<file path="src/rtl/dice_roller.sv">
// Dice source for the game core: uniform 1..6 rolls from a 16-bit LFSR with
// bounded rejection sampling, valid/ready output and six-streak flags.
module dice_roller #(
  parameter logic [15:0] SEED        = 16'hACE1,
  parameter int unsigned AUTO_PERIOD = 8,
  parameter int unsigned MAX_TRIES   = 4
) (
  input  logic        clk,
  input  logic        reset,
  input  logic        roll_req,
  input  logic        auto_en,
  input  logic        seed_load,
  input  logic [15:0] seed,
  input  logic        dice_ready,
  output logic        dice_valid,
  output logic [2:0]  dice_val,
  output logic        extra_turn,
  output logic        triple_six,
  output logic        busy,
  output logic [7:0]  roll_count
);

  localparam int unsigned AW = $clog2(AUTO_PERIOD + 1);
  localparam int unsigned TW = $clog2(MAX_TRIES + 1);
  localparam logic [AW-1:0] AUTO_LAST = AW'(AUTO_PERIOD - 1);
  localparam logic [TW-1:0] TRY_LAST  = TW'(MAX_TRIES - 1);

  typedef enum logic [1:0] {IDLE, ROLL, HOLD} state_t;

  state_t        state, state_nxt;
  logic [15:0]   lfsr;
  logic          fb;
  logic [AW-1:0] auto_cnt;
  logic [TW-1:0] try_cnt;
  logic [1:0]    streak;
  logic [2:0]    cand;
  logic [2:0]    roll_val;
  logic          cand_ok;
  logic          start;
  logic          latch;
  logic          accept;

  assign fb      = lfsr[15] ^ lfsr[13] ^ lfsr[12] ^ lfsr[10];
  assign cand    = lfsr[2:0];
  assign cand_ok = (cand != 3'd0) && (cand != 3'd7);

  always_ff @(posedge clk) begin
    if (reset) state <= IDLE;
    else       state <= state_nxt;
  end

  always_comb begin
    state_nxt = state;
    start     = 1'b0;
    latch     = 1'b0;
    accept    = 1'b0;
    roll_val  = cand;
    case (state)
      IDLE: begin
        if (roll_req || (auto_en && auto_cnt == AUTO_LAST)) begin
          start     = 1'b1;
          state_nxt = ROLL;
        end
      end
      ROLL: begin
        if (cand_ok) begin
          latch     = 1'b1;
          state_nxt = HOLD;
        end else if (try_cnt == TRY_LAST) begin
          // Out of draws: map the rejected candidate onto a fixed face.
          latch     = 1'b1;
          roll_val  = (cand == 3'd0) ? 3'd1 : 3'd2;
          state_nxt = HOLD;
        end
      end
      HOLD: begin
        if (dice_ready) begin
          accept    = 1'b1;
          state_nxt = IDLE;
        end
      end
      default: state_nxt = IDLE;
    endcase
  end

  always_ff @(posedge clk) begin
    if (reset) begin
      lfsr       <= SEED;
      auto_cnt   <= '0;
      try_cnt    <= '0;
      streak     <= '0;
      dice_val   <= '0;
      triple_six <= 1'b0;
      roll_count <= '0;
    end else begin
      if (seed_load) lfsr <= (seed == '0) ? SEED : seed;
      else           lfsr <= {lfsr[14:0], fb};

      // Held at zero outside IDLE so every IDLE entry starts a fresh period.
      if (state == IDLE && auto_en && !start) auto_cnt <= auto_cnt + 1'b1;
      else                                     auto_cnt <= '0;

      if (state == ROLL && !latch) try_cnt <= try_cnt + 1'b1;
      else                         try_cnt <= '0;

      if (latch) begin
        dice_val <= roll_val;
        if (roll_val == 3'd6) begin
          if (streak == 2'd2) begin
            triple_six <= 1'b1;
            streak     <= '0;
          end else begin
            triple_six <= 1'b0;
            streak     <= streak + 1'b1;
          end
        end else begin
          triple_six <= 1'b0;
          streak     <= '0;
        end
      end

      if (accept) roll_count <= roll_count + 1'b1;
    end
  end

  assign dice_valid = (state == HOLD);
  assign busy       = (state != IDLE);
  assign extra_turn = dice_valid && (dice_val == 3'd6);

endmodule

</file>
<file path="config.mk">
export PLATFORM = asap7
export DESIGN_NAME = dice_roller
export DESIGN_NICKNAME = d
export VERILOG_FILES = /design/src/rtl/dice_roller.sv
export SDC_FILE = /design/constraint.sdc
export NUM_CORES = 1
export LEC_CHECK = 0
export ABC_AREA = 1
export BUFFER_PORTS_ARGS = -buffer_cell BUFx2_ASAP7_75t_R
export CAP_MARGIN = 25
export CORE_MARGIN = 1
export CORE_UTILIZATION = 30
export CORNER = BC
export CTS_CLUSTER_SIZE = 25
export DETAILED_ROUTE_END_ITERATION = 10
export PLACE_DENSITY = 0.53
export SLEW_MARGIN = 40
export SYNTH_ARGS = -nofsm -noshare
export SYNTH_HDL_FRONTEND = slang
export SYNTH_SLANG_ARGS = --single-unit
</file>
<file path="constraint.sdc">
# times in ps, capacitances in fF
create_clock -name clk -period 360 [get_ports clk]
set_clock_uncertainty 20 [all_clocks]
set_input_delay 18 -clock clk [delete_from_list [all_inputs] [get_ports clk]]
set_output_delay 18 -clock clk [all_outputs]
set_load 2 [all_outputs]
</file>
== Word-level counts from Yosys, hierarchy flattened ==
Cells that the tools add are included.
Storage, ports and cells
  input port bits: 22
  memory bits (read-only): 0
  bits in writable memories: 0
  latch bits: 0
  memories kept: 0
  flip-flop bits (word level): 39
Cells by class
  equal/unequal tests: 11
  shift-type cells: 0
  mux-type cells: 22
  reductions and logical operators: 17
  div/mod/pow operators: 0
  magnitude comparators: 0
  $mul: 0
  $add $sub $neg: 4
  bitwise logic cells: 5
Operators with widths (count)
  $mux 16: 2
  $logic_not 16->1: 1
  $mux 2: 7
  $mux 1: 9
  $mux 3: 3
  $add 8x1->8 const B: 1
  $eq 3x3->1 const B: 2
  $logic_and 1x1->1: 6
  $ne 3x3->1 const B: 2
  $pmux 2 s3: 1
  $add 4x1->4 const B: 1
  $eq 2x2->1 const B: 2
  $eq 4x3->1 const B: 1
  $ne 2x2->1 const B: 2
  $reduce_or 2->1: 2
  $add 3x1->3 const B: 1
  $eq 3x2->1 const B: 1
  $logic_not 3->1: 1
  $reduce_and 3->1: 1
  $reduce_bool 3->1: 1
  $xor 1x1->1: 3
  $add 2x1->2 const B: 1
  $eq 2x1->1 const B: 1
  $logic_not 1->1: 2
  other kinds (4): 5

== Longest topological paths before layout ==
Gate-level depths: netlist (run 1).
  depth after elaboration: 9
  gate-level depth with buffers: 9

== Worst setup path after synthesis (run 1) ==
No wires, ideal clock.
  kind: register -> register
  start: register state[1]
  end: register roll_count[3]
  cell stages (with the launch flop): 8
  path slack: 174.1 ps
  arrival: 150.7 ps
  clock period less this slack: 185.9 ps
  path buffers: 1
  cell sequence: DFFHQNx1 INVx2 AND3x1 BUFx6f AND3x1 INVx1 NAND2x1 AND3x2
On the way
  cells in the longest elaborated chain, start to end: 2
Ends and longest elaborated chain
  start, declared: line 30  | state_t state, state_nxt;
  start signal, assigned: line 49  | else state <= state_nxt;
  $eq 2x2->1: line 58  | case (state)
  $mux 1: line 58
  end signal, assigned: line 122  | if (accept) roll_count <= roll_count + 1'b1;
  end, declared: line 20  | output logic [7:0] roll_count
No other way between the ends.
A chain may end at the register's enable or synchronous reset.

== Final worst setup path (run 1) ==
  start: register state[0]
  end: output extra_turn
On the way
  cells in the longest elaborated chain, start to end: 2
Ends and longest elaborated chain
  $eq 2x2->1: line 126  | assign dice_valid = (state == HOLD);
  $logic_and 1x1->1: line 128  | assign extra_turn = dice_valid && (dice_val == 3'd6);
  end, declared: line 17  | output logic extra_turn,
No other way between the ends.

==> impl_metrics.json, run 1 <==
{
  "setup_slack_ps": 163,
  "port_buffers": 36,
  "ant_nets": 0,
  "dr.pass1.iters": 2,
  "slowest_delay_ps": 55,
  "clk_pin_slew_worst_paths_ps": 25,
  "clkSinkCount": 39,
  "dr.first_iter.drc_count": 33,
  "syn2layout_area_growth_pct": 29.3,
  "place_hpwl_um": 388,
  "clockRootBuffer": "BUFx2",
  "die-height_um": 11.9,
  "cts_resized": 0,
  "drive_above_1_share_pct": 39.0,
  "rsz0062_at_grt": "no",
  "core_um2": 96.1,
  "place_area_um2": 33.4,
  "cp-end-kind": "output port",
  "clockBufferDepth": 2,
  "wl_m4_um": 40,
  "grt_pass1_vias": 2194,
  "clk_latency_ps": 39,
  "ir_drop_uv": 2280,
  "final_area_um2": 38.3,
  "hold_buffers": 58,
  "synth_cell_type_count": 28,
  "gr-total-overflow": 0,
  "synth_comb_area_leader": "simple AND/OR/NAND/NOR gates",
  "power_uw": 355,
  "critical_path_class": "flop to output port",
  "wl_um": 535,
  "htree_levels": 2,
  "status": "completed",
  "tns_ps": 0,
  "place_ws_ps": 150,
  "hold_violations": 0,
  "crit_path_cell_trace": "INVx1 > NOR2x1 > AND4x1 > BUFx2",
  "wirelength_m2_um": 228,
  "max_freq_mhz": 5060,
  "period_needed_ps": 197,
  "synthSimpleGateAreaFrac_pct": 26.4,
  "grt_usage_pct": 5.04,
  "grt_pass1_wl_um": 937,
  "leakage_nw": 21.3,
  "io-pin-count": 37,
  "drv_cap": 0,
  "syn-cell-area_um2": 29.6,
  "via_per_inst": 5.37,
  "syn_inst": 239,
  "final_cell_mix": "BUFx2 (99), INVx1 (44), DFFHQNx1 (39), NAND2x1 (27), AOI21x1 (25)",
  "yosys_warnings": 1,
  "drc_errors": 0,
  "grt_max_degree": 25,
  "slew_headroom_pct": 52.8,
  "fp.dieW_um": 11.9,
  "path_max_fanout": 6,
  "gp_congestion": 0.502,
  "wl_m3_um": 257,
  "numCtsBuffers": 5,
  "post-cts-setup-buffers": 0,
  "synth_fa_ha_area_share_pct": 0,
  "antenna_cells": 0,
  "nets": 353,
  "powerDensity_mw_per_mm2": 9260,
  "rows": 36,
  "drt-wirelength-per-cell_um": 1.33,
  "crit_required_ps": 322,
  "cp.arrival_ps": 160,
  "syn_nets": 261,
  "cts_tree": "done",
  "finalHoldWorstSlack_ps": 1.37,
  "die_area_um2": 142,
  "min_path_type": "input pin to flop",
  "start_util_pct": 30.8,
  "slowest_stage": "DFFHQNx1",
  "synthXorXnorAreaFrac_pct": 3.79,
  "synth_area_per_cell_um2": 0.124,
  "synth_compound_area_share_pct": 21.1,
  "final.period_utilization_pct": 54.9,
  "synth-seq-area-share_pct": 38.4,
  "setup_viol": 0,
  "final_common_cell": "BUFx2",
  "num_vias": 2165,
  "cp-start-kind": "flop",
  "drv_slew": 0,
  "synth_seq_cells": 39,
  "tightest_slew_ps": 151,
  "highest_layer": "M5"
}
sequential cells by signal (all words and copies together), names as in the netlist:
| register | cells |
|---|---|
| roll_count | 8 |
| lfsr | 16 |
| state | 2 |
| streak | 2 |
| try_cnt | 3 |
| auto_cnt | 4 |
| dice_val | 3 |
| triple_six | 1 |
cell usage after synthesis:
library cell   n  area (µm²)
BUFx6f         2       0.292
AND3x1         5       0.437
AO21x2         1       0.102
AO21x1         8       0.700
BUFx2          6       0.437
OR4x1          2       0.204
AOI21x1       25        2.92
AND5x1         8       0.933
OA211x2        1       0.117
XNOR2x2        2       0.321
DFFHQNx1      39        11.4
INVx1         44        1.92
NOR2x1        24        2.10
BUFx12f        1       0.262
OR3x1          1      0.0875
AND3x2         1       0.102
OA21x2        10        1.02
AND4x1         6       0.612
AND3x4         1       0.204
OAI21x1       12        1.40
NOR2x2         2       0.292
XOR2x2         5       0.802
NAND3x1        1       0.160
INVx4          1      0.0875
AND2x2         2       0.175
AND2x4         1       0.146
NAND2x1       27        2.36
INVx2          1      0.0583
worst paths after layout:
| path | startpoint | endpoint | slack, ps | cells past startpoint |
|---|---|---|---|---|
| worst max-delay path | state[0] | extra_turn | 163 | 4 |
| worst min-delay path | seed_load | lfsr[13] | 1 | 3 |
| worst max register to register | state[1] | roll_count[3] | 165 | 6 |
| worst min register to register | roll_count[1] | roll_count[1] | 20 | 1 |
kinds of logic (layout without fill, tap and decap cells):
| group | after synthesis | after routing |
|---|---|---|
| AND/OR/NAND/NOR | 81 | 81 |
| AO/OA/AOI/OAI | 57 | 57 |
| XOR/XNOR | 7 | 7 |
| buffers and inverters | 55 | 147 |
| flip-flops | 39 | 39 |
critical path: cells and delay by family (launching register included):
family / cells / cell delay [ps]
buffers and inverters: 2 / 27
flip-flops: 1 / 55
AND/OR/NAND/NOR: 2 / 38
metrics by stage:
step                std cells  util, %
floorplan                 239        -
global placement          338     34.7
detailed placement        338     34.7
CTS                       403     39.9
global route              403     39.9
finish                    403     39.9
final cells by class:
type | instances | area (µm²)
Fill cell | 500 | 57.8
Inverter | 46 | 2.07
Sequential cell | 39 | 11.4
Clock buffer | 7 | 0.714
Multi-Input combinational cell | 145 | 15.2
Timing Repair Buffer | 94 | 6.85
Tap cell | 72 | 2.10
routing by layer:
layer / vias to the layer above / track usage [%]
M2: 1147 / 11.0
M3: 54 / 10.3
M7: - / 0
M5: 0 / 1.07
M6: 0 / 0
M4: 13 / 2.24
M1: 951 / -
power breakdown:
group / switching, mW / internal, mW / total (mW)
combinational: 0.0399 / 0.0381 / 0.0780
clock: 0.0535 / 0.0442 / 0.0977
sequential: 0.00701 / 0.172 / 0.179
total: 0.100 / 0.254 / 0.355
No activity file was read; power rests on OpenSTA's default activity.
==> run 2, diff against run 1 <==
--- a/config.mk
+++ b/config.mk
@@ -13,7 +13,7 @@
 export CORNER = BC
 export CTS_CLUSTER_SIZE = 25
 export DETAILED_ROUTE_END_ITERATION = 10
-export PLACE_DENSITY = 0.53
+export PLACE_DENSITY = 0.54
 export SLEW_MARGIN = 40
 export SYNTH_ARGS = -nofsm -noshare
 export SYNTH_HDL_FRONTEND = slang
==> constraint.sdc (replaced) <==
# times in ps, capacitances in fF
create_clock -name clk -period 175 [get_ports clk]
set_clock_uncertainty 20 [all_clocks]
set_input_delay 8.75 -clock clk [delete_from_list [all_inputs] [get_ports clk]]
set_output_delay 8.75 -clock clk [all_outputs]
set_load 2 [all_outputs]
==> run 2 against run 1 <==
Effect of this change:
- the run now ends with negative setup slack unresolved
- largest power group unchanged
- register-to-register slack worse by 170 ps
- largest cell class unchanged
- global-route usage increased by 0.32 points
- sequential power rose by 110%
- highest routed layer unchanged
- via count rose by 11%
- design area increased by 11%
==> impl_metrics.json, run 2 (synthesis gave the netlist of run 1 again) <==
{
  "port_buffers": 36,
  "grt_usage_pct": 5.37,
  "drv_slew": 0,
  "fp.dieW_um": 11.9,
  "clockBufferDepth": 2,
  "violations": "negative setup slack",
  "critical_path_class": "flop to flop",
  "grt_pass1_vias": 2431,
  "status": "finished, violations left",
  "cts_tree": "done",
  "hold_violations": 0,
  "dr.pass1.iters": 3,
  "drt-wirelength-per-cell_um": 1.27,
  "clockRootBuffer": "BUFx2",
  "stdcell_count": 452,
  "tightest_slew_ps": 69.9,
  "gp_congestion": 0.502,
  "via_per_inst": 5.32,
  "hp-start": "seed_load",
  "final_cell_mix": "BUFx2 (118), INVx1 (44), DFFHQNx1 (37), BUFx3 (27), NAND2x1 (26)",
  "dp.cells": 363,
  "ant_nets": 0,
  "setup_slack_ps": -2.54,
  "syn2layout_area_growth_pct": 44.1,
  "grt_pass1_wl_um": 996,
  "ir_drop_uv": 3940,
  "min_path_type": "input pin to flop",
  "max_freq_mhz": 5630,
  "start_util_pct": 30.8,
  "dr.first_iter.drc_count": 43,
  "wl_m4_um": 46,
  "crit_required_ps": 183,
  "wirelength_m2_um": 224,
  "worst_r2r_startpoint": "lfsr[0]",
  "wl_m3_um": 290,
  "antenna_cells": 0,
  "cp.arrival_ps": 186,
  "core_um2": 96.1,
  "place_hpwl_um": 404,
  "drive_above_1_share_pct": 48.7,
  "drc_errors": 0,
  "largest_register_ffs": 16,
  "cp-end-kind": "flop",
  "wl_um": 576,
  "nets": 401,
  "clk_latency_ps": 39,
  "htree_levels": 2,
  "clk_pin_slew_worst_paths_ps": 26,
  "reg_top3": "lfsr (16), roll_count (8), auto_cnt (4)",
  "numCtsBuffers": 5,
  "die_area_um2": 142,
  "die-height_um": 11.9,
  "regMostFlops": "lfsr",
  "rows": 36,
  "path_max_fanout": 4,
  "setup_viol": 3,
  "powerDensity_mw_per_mm2": 17900,
  "cp-start-kind": "flop",
  "io-pin-count": 37,
  "final_common_cell": "BUFx2",
  "rsz0062_at_grt": "yes",
  "gr-total-overflow": 0,
  "num-fill-cells": 506,
  "num_vias": 2403,
  "leakage_nw": 25.5,
  "clkSinkCount": 39,
  "crit_start": "lfsr[0]",
  "slew_headroom_pct": 78.2,
  "place_ws_ps": -2.02,
  "final.period_utilization_pct": 101,
  "grt_max_degree": 23,
  "drv_cap": 0,
  "period_needed_ps": 178
}
[run 2: path summary, 6_finish.rpt]
kind,end,slack (ps),cells after the start
worst max-delay path,streak[1],-3,8
worst max register to register,streak[1],-3,8
worst min-delay path,lfsr[9],2,5
worst min register to register,try_cnt[2],25,2
[run 2: per-layer routing]
metal	track usage (%)	up-vias	part of all wire, %
M1	-	1048	-
M7	0	-	0
M4	2.24	17	8.0
M3	11.3	79	50
M2	11.3	1259	39
M5	1.25	0	2.6
M6	0	0	0
[run 2: per-stage QoR]
stage	cell area (µm²)	hold WS [ps]	TNS, ps	total power, mW	utilization, %
after detailed placement	35.9	5.26	-8.38	0.543	37.3
final	42.7	1.68	-6.96	0.763	44.4
after CTS	42.6	0.757	-8.76	0.767	44.3
after global routing	42.7	1.25	-25.3	0.788	44.4
after floorplan	29.8	-8.17	-16.5	0.499	-
after global placement	35.9	5.10	-0.740	0.543	37.3
[run 2: where the power goes]
| part | internal, mW | switching, mW |
|---|---|---|
| combinational | 0.115 | 0.0983 |
| sequential | 0.355 | 0.0118 |
| clock | 0.0733 | 0.111 |
[run 2: area by class of cell]
class	instances	area, µm²	area share [%]
tap	72	2.10	4.92
timing repair buffer	142	11.0	25.7
clock buffer	8	0.671	1.57
multi-input combinational	145	15.5	36.3
inverter	46	2.07	4.85
sequential	39	11.4	26.7
[run 2: timing repair]
item	CTS	global route
endpoints found under the hold margin	37	0
setup buffers	4	1
gates cloned	0	0
pin swaps	3	4
endpoints found under the setup margin	7	8
gates resized for setup	3	2
hold buffers	77	0
[run 2: worst max-delay path: stages, from the launching register on]
cell and delay (ps):
DFFHQNx2 54, NOR2x2 10, AND2x4 16, NOR2x2 7, OA21x2 21, BUFx6f 16
INVx4 7, NAND2x1 7, AOI21x1 9
